--- src/rtl/uart_port_arbiter_if.sv ---
// uart_port_arbiter_if: bundles every non-clock/reset signal of uart_port_arbiter.
//   Requester side : req0/req1 valid/data in, ready pulse out.
//   Rx sink side   : rx_valid/rx_data out, rx_ready in.
//   Status         : tx_stall out (sticky).
//   UART bus side  : active-low cs/rd/wr, 3-bit addr, wdata out; combinational rdata in.
// master: the arbiter's view. slave: the view of everything around it.
interface uart_port_arbiter_if;
  logic       req0_valid;
  logic [7:0] req0_data;
  logic       req0_ready;
  logic       req1_valid;
  logic [7:0] req1_data;
  logic       req1_ready;

  logic       rx_valid;
  logic [7:0] rx_data;
  logic       rx_ready;

  logic       tx_stall;

  logic       uart_cs;
  logic       uart_rd;
  logic       uart_wr;
  logic [2:0] uart_addr;
  logic [7:0] uart_wdata;
  logic [7:0] uart_rdata;

  modport master (
    input  req0_valid, req0_data, req1_valid, req1_data, rx_ready, uart_rdata,
    output req0_ready, req1_ready, rx_valid, rx_data, tx_stall,
    output uart_cs, uart_rd, uart_wr, uart_addr, uart_wdata
  );

  modport slave (
    output req0_valid, req0_data, req1_valid, req1_data, rx_ready, uart_rdata,
    input  req0_ready, req1_ready, rx_valid, rx_data, tx_stall,
    input  uart_cs, uart_rd, uart_wr, uart_addr, uart_wdata
  );
endinterface

--- src/rtl/uart_port_arbiter.sv ---
// uart_port_arbiter: shares one memory-mapped UART between two byte transmit requesters and
// drains its Rx buffer into one sink.
//   clk_i   : system clock.
//   rst_ni  : synchronous active-low reset.
//   bus_io  : uart_port_arbiter_if.master (requesters, Rx sink, tx_stall, UART cs/rd/wr bus).
// Idle cycles peek the control register (addr 0); Rx reads (addr 1) take priority over
// round-robin Tx writes (addr 2). Every access is followed by GUARD_CYCLES idle bus cycles.
// Optional feature macro: UART_ARB_RX_EN compiles in the Rx read path and Rx sink registers.
// Without it RX_AVAL is ignored and rx_valid/rx_data are tied to 0.
module uart_port_arbiter #(
  parameter int unsigned TX_BUSY_BIT  = 1,
  parameter int unsigned RX_AVAL_BIT  = 2,
  parameter int unsigned GUARD_CYCLES = 2,
  parameter int unsigned TIMEOUT      = 4096
) (
  input logic                 clk_i,
  input logic                 rst_ni,
  uart_port_arbiter_if.master bus_io
);

  localparam int unsigned     CntW       = $clog2(TIMEOUT + 1);
  localparam logic [2:0]      TxBusyIdx  = 3'(TX_BUSY_BIT);
  localparam logic [3:0]      GuardLoad  = 4'(GUARD_CYCLES - 1);
  localparam logic [CntW-1:0] TimeoutVal = CntW'(TIMEOUT);

  typedef enum logic [1:0] {StIdle, StTxWrite, StRxRead, StGuard} state_e;

  state_e          state_q;
  logic [3:0]      guard_q;
  logic [CntW-1:0] tmo_q;
  logic            last_grant_q;
  logic            tx_stall_q;
  logic            cs_q, rd_q, wr_q;
  logic [2:0]      addr_q;
  logic [7:0]      wdata_q;
  logic            req0_ready_q, req1_ready_q;

  logic peek, tx_busy, any_req, tx_go, rx_go, grant;

  // The first IDLE cycle after reset still has cs high, so it is not a valid peek.
  assign peek    = (state_q == StIdle) && !cs_q;
  assign tx_busy = bus_io.uart_rdata[TxBusyIdx];
  assign any_req = bus_io.req0_valid | bus_io.req1_valid;
  assign tx_go   = !tx_busy && any_req;
  // A lone requester always wins; a tie goes to whoever did not win last time.
  assign grant   = (bus_io.req0_valid && bus_io.req1_valid) ? ~last_grant_q : bus_io.req1_valid;

  always_ff @(posedge clk_i) begin
    if (!rst_ni) begin
      state_q      <= StIdle;
      guard_q      <= '0;
      tmo_q        <= '0;
      last_grant_q <= 1'b1;
      tx_stall_q   <= 1'b0;
      cs_q         <= 1'b1;
      rd_q         <= 1'b1;
      wr_q         <= 1'b1;
      addr_q       <= 3'd0;
      wdata_q      <= 8'h00;
      req0_ready_q <= 1'b0;
      req1_ready_q <= 1'b0;
    end else begin
      req0_ready_q <= 1'b0;
      req1_ready_q <= 1'b0;
      unique case (state_q)
        StIdle: begin
          if (!peek) begin
            cs_q <= 1'b0;
          end else if (rx_go) begin
            state_q <= StRxRead;
            rd_q    <= 1'b0;
            addr_q  <= 3'd1;
          end else if (tx_go) begin
            state_q      <= StTxWrite;
            wr_q         <= 1'b0;
            addr_q       <= 3'd2;
            wdata_q      <= grant ? bus_io.req1_data : bus_io.req0_data;
            req0_ready_q <= ~grant;
            req1_ready_q <= grant;
            last_grant_q <= grant;
          end else if (tx_busy && any_req && tmo_q != TimeoutVal) begin
            // Saturates at TIMEOUT; stall flag rises on the same edge the count gets there.
            tmo_q <= tmo_q + 1'b1;
            if (tmo_q == TimeoutVal - 1'b1) begin
              tx_stall_q <= 1'b1;
            end
          end
        end
        StTxWrite: begin
          state_q <= StGuard;
          guard_q <= GuardLoad;
          tmo_q   <= '0;
          cs_q    <= 1'b1;
          wr_q    <= 1'b1;
          addr_q  <= 3'd0;
          wdata_q <= 8'h00;
        end
        StRxRead: begin
          state_q <= StGuard;
          guard_q <= GuardLoad;
          cs_q    <= 1'b1;
          rd_q    <= 1'b1;
          addr_q  <= 3'd0;
        end
        StGuard: begin
          if (guard_q == 4'd0) begin
            state_q <= StIdle;
            cs_q    <= 1'b0;
          end else begin
            guard_q <= guard_q - 1'b1;
          end
        end
        default: state_q <= StIdle;
      endcase
    end
  end

`ifdef UART_ARB_RX_EN
  localparam logic [2:0] RxAvalIdx = 3'(RX_AVAL_BIT);

  logic       rx_valid_q;
  logic [7:0] rx_data_q;

  // A held byte blocks further reads, so the UART keeps anything newer.
  assign rx_go = bus_io.uart_rdata[RxAvalIdx] && !rx_valid_q;

  always_ff @(posedge clk_i) begin
    if (!rst_ni) begin
      rx_valid_q <= 1'b0;
      rx_data_q  <= 8'h00;
    end else if (state_q == StRxRead) begin
      rx_valid_q <= 1'b1;
      rx_data_q  <= bus_io.uart_rdata;
    end else if (rx_valid_q && bus_io.rx_ready) begin
      rx_valid_q <= 1'b0;
    end
  end

  assign bus_io.rx_valid = rx_valid_q;
  assign bus_io.rx_data  = rx_data_q;
`else
  logic unused_rx;

  assign rx_go           = 1'b0;
  assign bus_io.rx_valid = 1'b0;
  assign bus_io.rx_data  = 8'h00;
  assign unused_rx       = ^{bus_io.rx_ready, bus_io.uart_rdata, 3'(RX_AVAL_BIT)};
`endif

  assign bus_io.uart_cs    = cs_q;
  assign bus_io.uart_rd    = rd_q;
  assign bus_io.uart_wr    = wr_q;
  assign bus_io.uart_addr  = addr_q;
  assign bus_io.uart_wdata = wdata_q;
  assign bus_io.req0_ready = req0_ready_q;
  assign bus_io.req1_ready = req1_ready_q;
  assign bus_io.tx_stall   = tx_stall_q;

endmodule

--- src/flat_wrapper.sv ---
// flat-port wrapper written by rule: the top's interface ports become plain ports
module uart_port_arbiter_flat 
#(
  parameter int unsigned TX_BUSY_BIT  = 1,
  parameter int unsigned RX_AVAL_BIT  = 2,
  parameter int unsigned GUARD_CYCLES = 2,
  parameter int unsigned TIMEOUT      = 4096
)
  (clk_i, rst_ni, bus_io_req0_valid, bus_io_req0_data, bus_io_req1_valid, bus_io_req1_data, bus_io_rx_ready, bus_io_uart_rdata, bus_io_req0_ready, bus_io_req1_ready, bus_io_rx_valid, bus_io_rx_data, bus_io_tx_stall, bus_io_uart_cs, bus_io_uart_rd, bus_io_uart_wr, bus_io_uart_addr, bus_io_uart_wdata);
  uart_port_arbiter_if bus_io_i ();
  input logic clk_i;
  input logic rst_ni;
  input wire logic [$bits(bus_io_i.req0_valid)-1:0] bus_io_req0_valid;
  input wire logic [$bits(bus_io_i.req0_data)-1:0] bus_io_req0_data;
  input wire logic [$bits(bus_io_i.req1_valid)-1:0] bus_io_req1_valid;
  input wire logic [$bits(bus_io_i.req1_data)-1:0] bus_io_req1_data;
  input wire logic [$bits(bus_io_i.rx_ready)-1:0] bus_io_rx_ready;
  input wire logic [$bits(bus_io_i.uart_rdata)-1:0] bus_io_uart_rdata;
  output wire logic [$bits(bus_io_i.req0_ready)-1:0] bus_io_req0_ready;
  output wire logic [$bits(bus_io_i.req1_ready)-1:0] bus_io_req1_ready;
  output wire logic [$bits(bus_io_i.rx_valid)-1:0] bus_io_rx_valid;
  output wire logic [$bits(bus_io_i.rx_data)-1:0] bus_io_rx_data;
  output wire logic [$bits(bus_io_i.tx_stall)-1:0] bus_io_tx_stall;
  output wire logic [$bits(bus_io_i.uart_cs)-1:0] bus_io_uart_cs;
  output wire logic [$bits(bus_io_i.uart_rd)-1:0] bus_io_uart_rd;
  output wire logic [$bits(bus_io_i.uart_wr)-1:0] bus_io_uart_wr;
  output wire logic [$bits(bus_io_i.uart_addr)-1:0] bus_io_uart_addr;
  output wire logic [$bits(bus_io_i.uart_wdata)-1:0] bus_io_uart_wdata;
  assign bus_io_i.req0_valid = bus_io_req0_valid;
  assign bus_io_i.req0_data = bus_io_req0_data;
  assign bus_io_i.req1_valid = bus_io_req1_valid;
  assign bus_io_i.req1_data = bus_io_req1_data;
  assign bus_io_i.rx_ready = bus_io_rx_ready;
  assign bus_io_i.uart_rdata = bus_io_uart_rdata;
  assign bus_io_req0_ready = bus_io_i.req0_ready;
  assign bus_io_req1_ready = bus_io_i.req1_ready;
  assign bus_io_rx_valid = bus_io_i.rx_valid;
  assign bus_io_rx_data = bus_io_i.rx_data;
  assign bus_io_tx_stall = bus_io_i.tx_stall;
  assign bus_io_uart_cs = bus_io_i.uart_cs;
  assign bus_io_uart_rd = bus_io_i.uart_rd;
  assign bus_io_uart_wr = bus_io_i.uart_wr;
  assign bus_io_uart_addr = bus_io_i.uart_addr;
  assign bus_io_uart_wdata = bus_io_i.uart_wdata;
  uart_port_arbiter #(.TX_BUSY_BIT(TX_BUSY_BIT), .RX_AVAL_BIT(RX_AVAL_BIT), .GUARD_CYCLES(GUARD_CYCLES), .TIMEOUT(TIMEOUT)) u_core (.clk_i(clk_i), .rst_ni(rst_ni), .bus_io(bus_io_i));
endmodule
--- config.mk ---
export PLATFORM = ihp-sg13g2
export DESIGN_NAME = uart_port_arbiter_flat
export DESIGN_NICKNAME = d
export VERILOG_FILES = /design/src/rtl/uart_port_arbiter_if.sv /design/src/rtl/uart_port_arbiter.sv /design/src/flat_wrapper.sv
export SDC_FILE = /design/constraint.sdc
export NUM_CORES = 1
export LEC_CHECK = 0
export ABC_AREA = 1
export BUFFER_PORTS_ARGS = -buffer_cell sg13g2_buf_4
export CORE_UTILIZATION = 25
export DETAILED_ROUTE_END_ITERATION = 6
export SLEW_MARGIN = 20
export SYNTH_ARGS = -nofsm -noshare
export SYNTH_HDL_FRONTEND = slang
export SYNTH_SLANG_ARGS = --single-unit
--- constraint.sdc ---
create_clock -name clk_i -period 2.6 [get_ports clk_i]
set_clock_uncertainty 0.1 [all_clocks]
set_input_delay 0.13 -clock clk_i [delete_from_list [all_inputs] [get_ports clk_i]]
set_output_delay 0.13 -clock clk_i [all_outputs]
set_load 0.01 [all_outputs]
==> flow_metrics.env, run 1 <==
export IMPL_status="finished, final reports clean"
export IMPL_clock_latency_ns=0.23
export IMPL_totalWireLength_um=6246
export IMPL_portBuffers=34
export IMPL_final_cell_mix="buf_4 (43), inv_1 (37), tiehi (35)"
export IMPL_dieArea_um2=22020
export IMPL_cts_buffer_depth=2
export IMPL_fin_crit_sh=0.5874
export IMPL_path_delay_family="simple AND/OR/NAND/NOR gates"
export IMPL_tightestPinTransition_ns=0.3238
export IMPL_worstReg2RegStart="u_core.state_q[1]"
export IMPL_r2r_slack_ns=1.07
export IMPL_synthCells=221
export IMPL_antenna_cells=0
export IMPL_ys_warn_count=1
export IMPL_post_cts_setup_buffers=0
export IMPL_wl_metal3_um=2654
export IMPL_cpPeakStageDelay_ns=0.36
export IMPL_slew_violations=0
export IMPL_area_growth_syn_to_layout_pct=32.67
export IMPL_grt_ovfl_total=0
export IMPL_gp_congestion=0.5310
export IMPL_dpl_worst_slack_ns=1.186
export IMPL_critPathMaxFanout=8
export IMPL_drcViolationCount=0
export IMPL_drt_metal2_wl_um=3446
export IMPL_rsz0062_at_grt="no"
export IMPL_initial_utilization=0.2600
export IMPL_fill_cells=817
export IMPL_antenna_found_initial=0
export IMPL_clkSinkCount=34
export IMPL_die_h_um=148.4
export IMPL_numPlacedInstances=289
export IMPL_worst_path_buf_inv=2
export IMPL_postCtsHoldBufs=6
export IMPL_ys_seq_area_frac=0.5181
export IMPL_whs_ns=0.02059
export IMPL_placementRows=29
export IMPL_netlist_top_cells_area="dfrbpq_1 (52%), nor2_1 (5.9%), a21oi_1 (5.4%), inv_1 (5.2%), nand2_1 (5.2%)"
export IMPL_cts_clk_slew_worst_paths_ns=0.04
export IMPL_timing_rr_end="u_core.bus_io.uart_wdata[4]"
export IMPL_synth_top_area_frac=0.5181
export IMPL_relSlewSlack=0.8709
export IMPL_synth_cell_type_count=25
export IMPL_drv_fanout=0
export IMPL_finalCriticalPeriod_ns=1.527
export IMPL_fmax_mhz=654.8
export IMPL_worst_setup_path_type="flip-flop to flip-flop"
export IMPL_n_tap_cell=0
export IMPL_p_leak_nw=523.8
export IMPL_die_w_um=148.4
export IMPL_grt_max_degree=9
export IMPL_crit_arrival_ns=1.54
export IMPL_hp_start="bus_io_req0_data[5]"
export IMPL_dr_first_iter_drc_count=54
export IMPL_wl_metal4_um=145
export IMPL_setup_slack_ns=1.073
export IMPL_min_to="u_core.bus_io.uart_wdata[5]"
export IMPL_grt_pass1_wl_um=9640
export IMPL_worst_r2r_path_depth=8
export IMPL_cts_tree="done"
export IMPL_ir_drop_mv=1.351
export IMPL_htreeDepth=3
export IMPL_firstDrtPassIters=4
export IMPL_root_buffer="buf_4"
export IMPL_final_nets=338
export IMPL_setup_viol=0
export IMPL_timing_critical_path_required_ns=2.61
export IMPL_start_kind="flip-flop"
export IMPL_slowest_stage="dlygate4sd3_1"
export IMPL_hold_depth=3
export IMPL_core_area_um2=12370
export IMPL_p_total_mw=1.197
export IMPL_yosysTopAreaCell="dfrbpq_1"
export IMPL_stdcell_count=313
export IMPL_syn_area_um2=3215
export IMPL_drv_cap=0
export IMPL_final_common_cell="buf_4"
export IMPL_multi_input_area_um2=1246
export IMPL_ioPinCount=55
export IMPL_power_density_nw_per_um2=280.6
export IMPL_antenna_left=0
export IMPL_avgSynthCellArea_um2=14.55
export IMPL_wl_per_cell_um=19.96
export IMPL_finalHoldViolCount=0
export IMPL_endpoint_kind="flip-flop"
export IMPL_regArea_um2=1666
export IMPL_post_dp_hpwl_um=4938
export IMPL_drt_vias_per_instance=4.927
export IMPL_num_vias=1542
export IMPL_fin_tns_setup_ns=0
export IMPL_cts_resized=0
export IMPL_grt_pass1_vias=1586
export IMPL_cts_buffers=9
export IMPL_track_usage=0.04019
export IMPL_drive_gt1_frac=0.1885
export IMPL_ys_ff_latch=34
export IMPL_path_cells="nor2_1 -> inv_1 -> nor4_2 -> nand2_2 -> nor2_2 -> nand2_1 -> nand3_1 -> dlygate4sd3_1"
export IMPL_min_path_type="input pin to flip-flop"
final cells by class:
type                            instances  share of cell area
Inverter                               34             0.04551
Clock inverter                          6            0.007656
Tie cell                               46             0.07826
Timing Repair Buffer                   46              0.1553
Sequential cell                        34              0.3905
Multi-Input combinational cell        138              0.2922
Clock buffer                            9             0.03063
routing by layer:
layer | track usage | vias up | share of wire
Metal4 | 0 | 0 | 0.023
Metal3 | 0.06224 | 31 | 0.42
Metal5 | 0 | - | 0
Metal1 | - | 863 | -
Metal2 | 0.1033 | 648 | 0.55
through the flow:
stage / instance area, um^2 / util
after detailed placement: 3955 / 0.3199
after CTS: 4217 / 0.3410
after global placement: 3955 / 0.3199
final: 4266 / 0.3450
after global routing: 4266 / 0.3450
after floorplan: 3534 / -
registers in the layout, summed over array words and instances (netlist names):
name and flops:
u_core.bus_io.req0_ready 1, u_core.bus_io.uart_cs 1, u_core.tmo_q 13, u_core.bus_io.uart_wdata 8
u_core.guard_q 4, u_core.bus_io.req1_ready 1, u_core.bus_io.uart_addr 1, u_core.last_grant_q 1
u_core.bus_io.uart_wr 1, u_core.bus_io.tx_stall 1, u_core.state_q 2
report_power, final:
| group | total (mW) | switching (mW) | internal [mW] |
|---|---|---|---|
| logic | 0.164 | 0.0942 | 0.0693 |
| clock network | 0.270 | 0.135 | 0.134 |
| registers | 0.764 | 0.0165 | 0.747 |
| total | 1.20 | 0.246 | 0.950 |
worst reg2reg max path, stage by stage, from the launching register on:
cell and delay [ns]:
dfrbpq_1 0.22, nor2_1 0.10, inv_1 0.08, nor4_2 0.13, nand2_2 0.11, nor2_2 0.18, nand2_1 0.09, nand3_1 0.05
dlygate4sd3_1 0.36
cells by family (layout without fill, tap and decap cells):
family                 count (synthesis)  in the layout  share of synthesized area
AO/OA/AOI/OAI                         45             45                     0.1326
other                                  2             46                   0.004515
AND/OR/NAND/NOR                       93             93                     0.2551
flip-flops                            34             34                     0.5181
buffers and inverters                 47             95                    0.08974
cells in the mapped netlist:
cell type	number
nor2b_2	1
nor2_1	26
nor2b_1	3
tielo	1
nor3_2	2
a22oi_1	6
nand4_1	2
nor3_1	9
tiehi	1
nand2_2	5
and2_1	2
a21o_1	2
o21ai_1	18
nor2_2	3
nand2b_1	5
nand2_1	23
buf_1	13
a21oi_1	19
dfrbpq_1	34
inv_4	1
inv_2	2
nand3b_1	1
nor4_2	2
inv_1	31
nand3_1	9
how the worst max path moves through the flow:
| stage | from | end | cells past startpoint |
|---|---|---|---|
| after floorplan | u_core.bus_io.uart_cs | u_core.tmo_q[10] | 7 |
| after global placement | u_core.state_q[1] | u_core.tmo_q[10] | 8 |
| after detailed placement | u_core.bus_io.uart_cs | u_core.tmo_q[7] | 7 |
| after CTS | u_core.state_q[1] | u_core.bus_io.uart_wdata[4] | 8 |
| after global routing | u_core.state_q[1] | u_core.bus_io.uart_wdata[4] | 8 |
| final | u_core.state_q[1] | u_core.bus_io.uart_wdata[4] | 8 |
No activity file was read; power rests on OpenSTA's default activity.
==> inputs of run 2 (changes only) <==
Clock period 2.6 ns to 1.4 ns, I/O delays scaled along.
==> run 2 against run 1 <==
Maximum frequency rose by 19%. Design area rose by 3.0%. Wire length rose by 3.4%. Clock power rose by 78%. Power rose by 86%.
==> flow_metrics.env, run 2 (same netlist as run 1, synthesis figures left out) <==
export IMPL_status="finished, final reports clean"
export IMPL_finalCriticalPeriod_ns=1.286
export IMPL_timing_critical_path_required_ns=1.40
export IMPL_firstDrtPassIters=4
export IMPL_finalHoldViolCount=0
export IMPL_p_leak_nw=518.7
export IMPL_drive_gt1_frac=0.1858
export IMPL_initial_utilization=0.2600
export IMPL_slowest_stage="dfrbpq_1"
export IMPL_min_path_type="input pin to flip-flop"
export IMPL_path_delay_family="simple AND/OR/NAND/NOR gates"
export IMPL_cts_buffers=9
export IMPL_worst_setup_path_type="flip-flop to flip-flop"
export IMPL_regMostFlops="u_core.tmo_q"
export IMPL_cp_depth=8
export IMPL_gp_congestion=0.5315
export IMPL_worst_path_buf_inv=2
export IMPL_p_total_mw=2.223
export IMPL_numPlacedInstances=292
export IMPL_stdcell_count=323
export IMPL_drv_fanout=0
export IMPL_num_vias=1581
export IMPL_power_density_nw_per_um2=505.9
export IMPL_n_tap_cell=0
export IMPL_relSlewSlack=0.9229
export IMPL_final_common_cell="buf_4"
export IMPL_fmax_mhz=777.7
export IMPL_cts_clk_slew_worst_paths_ns=0.04
export IMPL_area_growth_syn_to_layout_pct=36.68
export IMPL_wl_per_cell_um=19.99
export IMPL_post_dp_hpwl_um=4949
export IMPL_ir_drop_mv=1.916
export IMPL_die_h_um=148.4
export IMPL_grt_max_degree=9
export IMPL_setup_viol=0
export IMPL_final_cell_mix="buf_4 (43), inv_1 (37), tiehi (35)"
export IMPL_slew_violations=0
export IMPL_grt_pass1_vias=1660
export IMPL_cpPeakStageDelay_ns=0.22
export IMPL_totalWireLength_um=6456
export IMPL_path_cells="nand2_2 -> inv_2 -> nand2_2 -> nor3_2 -> inv_1 -> nor3_1 -> nand4_1 -> o21ai_1"
export IMPL_clock_latency_ns=0.23
export IMPL_worst_r2r_path_depth=8
export IMPL_antenna_found_initial=0
export IMPL_cts_buffer_depth=2
export IMPL_fin_crit_sh=0.9184
export IMPL_drt_vias_per_instance=4.895
export IMPL_antenna_left=0
export IMPL_clkSinkCount=34
export IMPL_dieArea_um2=22020
export IMPL_hold_depth=4
export IMPL_crit_arrival_ns=1.28
export IMPL_track_usage=0.04339
export IMPL_placementRows=29
export IMPL_grt_ovfl_total=0
export IMPL_final_nets=348
export IMPL_cts_tree="done"
export IMPL_cp_common_cell="nand2_2"
export IMPL_grt_pass1_wl_um=10370
export IMPL_dr_first_iter_drc_count=55
export IMPL_drcViolationCount=0
export IMPL_tightestPinTransition_ns=0.1933
export IMPL_start_kind="flip-flop"
export IMPL_cts_resized=0
export IMPL_antenna_cells=0
export IMPL_drv_cap=0
export IMPL_core_area_um2=12370
export IMPL_portBuffers=34
export IMPL_htreeDepth=3
export IMPL_ioPinCount=55
export IMPL_fin_tns_setup_ns=0
export IMPL_root_buffer="buf_4"
export IMPL_rsz0062_at_grt="no"
export IMPL_endpoint_kind="flip-flop"
export IMPL_die_w_um=148.4
export IMPL_critPathMaxFanout=4
export IMPL_largest_register_ffs=13
run 2: cell count changes in the layout (fill, tap and decap cells not counted):
cell | previous run | this run
dlygate4sd3_1 | 9 | 15
buf_1 | 3 | 6
buf_2 | 0 | 1
run 2: per-layer routing:
layer / global-route usage / wire length (um)
Metal2: 0.1134 / 3833
Metal3: 0.06578 / 2544
Metal4: 0 / 78
Metal5: 0 / 0
run 2: layout make-up:
class,count,area (um^2)
timing repair buffer,56,791.1
sequential,34,1666
clock inverter,6,32.66
clock buffer,9,130.6
fill,803,7971
tie,46,333.8
inverter,34,194.1
multi-input combinational,138,1246
run 2: metrics by stage:
stage / hold WS [ns] / setup slack [ns] / cell area [um^2] / util
4_1_cts: 0.01493 / 0.1209 / 4385 / 0.3547
3_3_place_gp: 0.1384 / 0.1773 / 3977 / 0.3216
2_1_floorplan: 0.08703 / 0.2707 / 3534 / -
5_1_grt: 0.009084 / 0.0007085 / 4394 / 0.3554
6_report: 0.01592 / 0.1142 / 4394 / 0.3554
3_5_place_dp: 0.1444 / 0.1503 / 3977 / 0.3216
run 2: path summary, 6_finish.rpt:
path / startpoint / slack, ns / to
max: u_core.tmo_q[0] / 0.11 / u_core.bus_io.tx_stall
min: bus_io_uart_rdata[1] / 0.02 / u_core.bus_io.uart_addr[1]
max reg2reg: u_core.tmo_q[0] / 0.11 / u_core.bus_io.tx_stall
min reg2reg: u_core.guard_q[3] / 0.18 / u_core.guard_q[3]
run 2: timing repair:
action                                  in CTS  in global routing
endpoints found under the setup margin       0                  1
hold endpoints to repair                    12                  0
hold buffers                                15                  0
setup buffers                                0                  1
run 2: worst min-delay path: stages:
cell     delay, ns
buf_4         0.08
nor4_2        0.05
nand2_2       0.05
o21ai_1       0.06
run 2: power breakdown:
group / internal (mW) / switching (mW) / total (mW)
Combinational: 0.142 / 0.181 / 0.323
Clock: 0.248 / 0.232 / 0.481
Sequential: 1.39 / 0.0305 / 1.42
Total: 1.78 / 0.444 / 2.22
==> inputs of run 3 (changes only) <==
Settings changed: CAP_MARGIN set to 10, MAX_ROUTING_LAYER set to Metal4.
==> run 3 against run 2 <==
Flip-flop and latch count is the same. Sequential power is essentially flat. First-iteration DRC count shrank 9.1%. Via count grew 1.5%. Utilization is the same. Cell count is the same. Maximum frequency shrank 0.85%. Combinational power is essentially flat.
==> flow_metrics.env, run 3 (same netlist as run 1, synthesis figures left out) <==
export IMPL_rsz0062_at_grt="no"
export IMPL_whs_ns=0.01611
export IMPL_timing_rr_end="u_core.bus_io.tx_stall"
export IMPL_grt_pass1_vias=1667
export IMPL_fin_tns_setup_ns=0
export IMPL_post_dp_hpwl_um=4949
export IMPL_core_area_um2=12370
export IMPL_cts_buffers=9
export IMPL_p_leak_nw=519.1
export IMPL_numPlacedInstances=292
export IMPL_drv_cap=0
export IMPL_track_usage=0.06046
export IMPL_dr_first_iter_drc_count=50
export IMPL_worst_r2r_path_depth=8
export IMPL_relSlewSlack=0.9205
export IMPL_antenna_left=0
export IMPL_die_h_um=148.4
export IMPL_antenna_found_initial=0
export IMPL_worst_setup_path_type="flip-flop to flip-flop"
export IMPL_cts_tree="done"
export IMPL_hp_start="bus_io_uart_rdata[1]"
export IMPL_final_nets=348
export IMPL_critPathMaxFanout=4
export IMPL_endpoint_kind="flip-flop"
export IMPL_grt_max_degree=9
export IMPL_power_density_nw_per_um2=506.9
export IMPL_fin_crit_sh=0.9263
export IMPL_drt_vias_per_instance=4.969
export IMPL_r2r_slack_ns=0.10
export IMPL_cts_clk_slew_worst_paths_ns=0.04
export IMPL_timing_critical_path_required_ns=1.40
export IMPL_min_to="u_core.bus_io.uart_addr[1]"
export IMPL_drv_fanout=0
export IMPL_gp_congestion=0.6619
export IMPL_placementRows=29
export IMPL_clock_latency_ns=0.23
export IMPL_cts_resized=0
export IMPL_setup_slack_ns=0.1032
export IMPL_antenna_cells=0
export IMPL_crit_arrival_ns=1.30
export IMPL_clkSinkCount=34
export IMPL_final_common_cell="buf_4"
export IMPL_start_kind="flip-flop"
export IMPL_grt_ovfl_total=0
export IMPL_postLayoutCoreUtil=0.3554
export IMPL_regMostFlops="u_core.tmo_q"
export IMPL_largest_register_ffs=13
export IMPL_status="finished, final reports clean"
export IMPL_n_tap_cell=0
export IMPL_hold_depth=4
export IMPL_firstDrtPassIters=4
export IMPL_dieArea_um2=22020
export IMPL_fmax_mhz=771.1
export IMPL_num_vias=1605
export IMPL_cts_buffer_depth=2
export IMPL_fin_area_um2=4394
export IMPL_portBuffers=34
export IMPL_root_buffer="buf_4"
export IMPL_p_total_mw=2.228
export IMPL_final_cell_mix="buf_4 (43), inv_1 (37), tiehi (35)"
export IMPL_htreeDepth=3
export IMPL_drive_gt1_frac=0.1858
export IMPL_area_growth_syn_to_layout_pct=36.68
export IMPL_ioPinCount=55
export IMPL_finalHoldViolCount=0
export IMPL_placed_area_um2=3977
export IMPL_min_path_type="input pin to flip-flop"
export IMPL_slew_violations=0
export IMPL_totalWireLength_um=6495
export IMPL_grt_pass1_wl_um=10400
export IMPL_finalCriticalPeriod_ns=1.297
export IMPL_stdcell_count=323
export IMPL_setup_viol=0
export IMPL_drcViolationCount=0
export IMPL_worstReg2RegStart="u_core.tmo_q[0]"
export IMPL_die_w_um=148.4
export IMPL_tightestPinTransition_ns=0.1993
export IMPL_dpl_worst_slack_ns=0.1503
export IMPL_ir_drop_mv=2.036
export IMPL_initial_utilization=0.2600
export IMPL_wl_per_cell_um=20.11
[run 3: cell counts in the layout (fill, tap and decap cells not counted)]
Identical to the previous run, type by type.
[run 3: cell type report]
class,instances,area (um^2)
clock buffer,9,130.6
clock inverter,6,32.66
fill,802,7971
inverter,34,194.1
multi-input combinational,138,1246
sequential,34,1666
tie,46,333.8
timing repair buffer,56,791.1
[run 3: how the worst max path moves through the flow]
stage | from | depth (start not counted) | slack [ns] | end
global placement | u_core.tmo_q[0] | 9 | 0.18 | u_core.tmo_q[11]
global route | u_core.tmo_q[0] | 8 | 0.002 | u_core.tmo_q[12]
CTS | u_core.tmo_q[0] | 8 | 0.12 | u_core.bus_io.tx_stall
detailed placement | u_core.tmo_q[0] | 9 | 0.15 | u_core.tmo_q[12]
finish | u_core.tmo_q[0] | 8 | 0.10 | u_core.bus_io.tx_stall
floorplan | u_core.bus_io.uart_cs | 7 | 0.27 | u_core.tmo_q[10]
[run 3: metal layers]
metal,track usage,wire [um],part of all wire,up-vias
Metal5,-,0,0,-
Metal4,0,112,0.017,0
Metal3,0.06449,2536,0.39,29
Metal2,0.1157,3846,0.59,683
Metal1,-,-,-,893
[run 3: critical path, cell delays in order, from the launching register on]
cell,delay (ns)
dfrbpq_1,0.22
nand2_2,0.07
inv_2,0.04
nand2_2,0.07
nor3_2,0.12
inv_1,0.09
nor3_1,0.18
nand4_1,0.21
o21ai_1,0.07
[run 3: repair_timing]
item / in CTS / in global routing
setup buffers: 0 / 1
setup endpoints to repair: 0 / 1
hold endpoints to repair: 12 / 0
hold buffers: 15 / 0
[run 3: power by group]
group	internal (mW)	switching (mW)	total (mW)
clock	0.248	0.236	0.485
sequential	1.39	0.0305	1.42
combinational	0.142	0.182	0.324
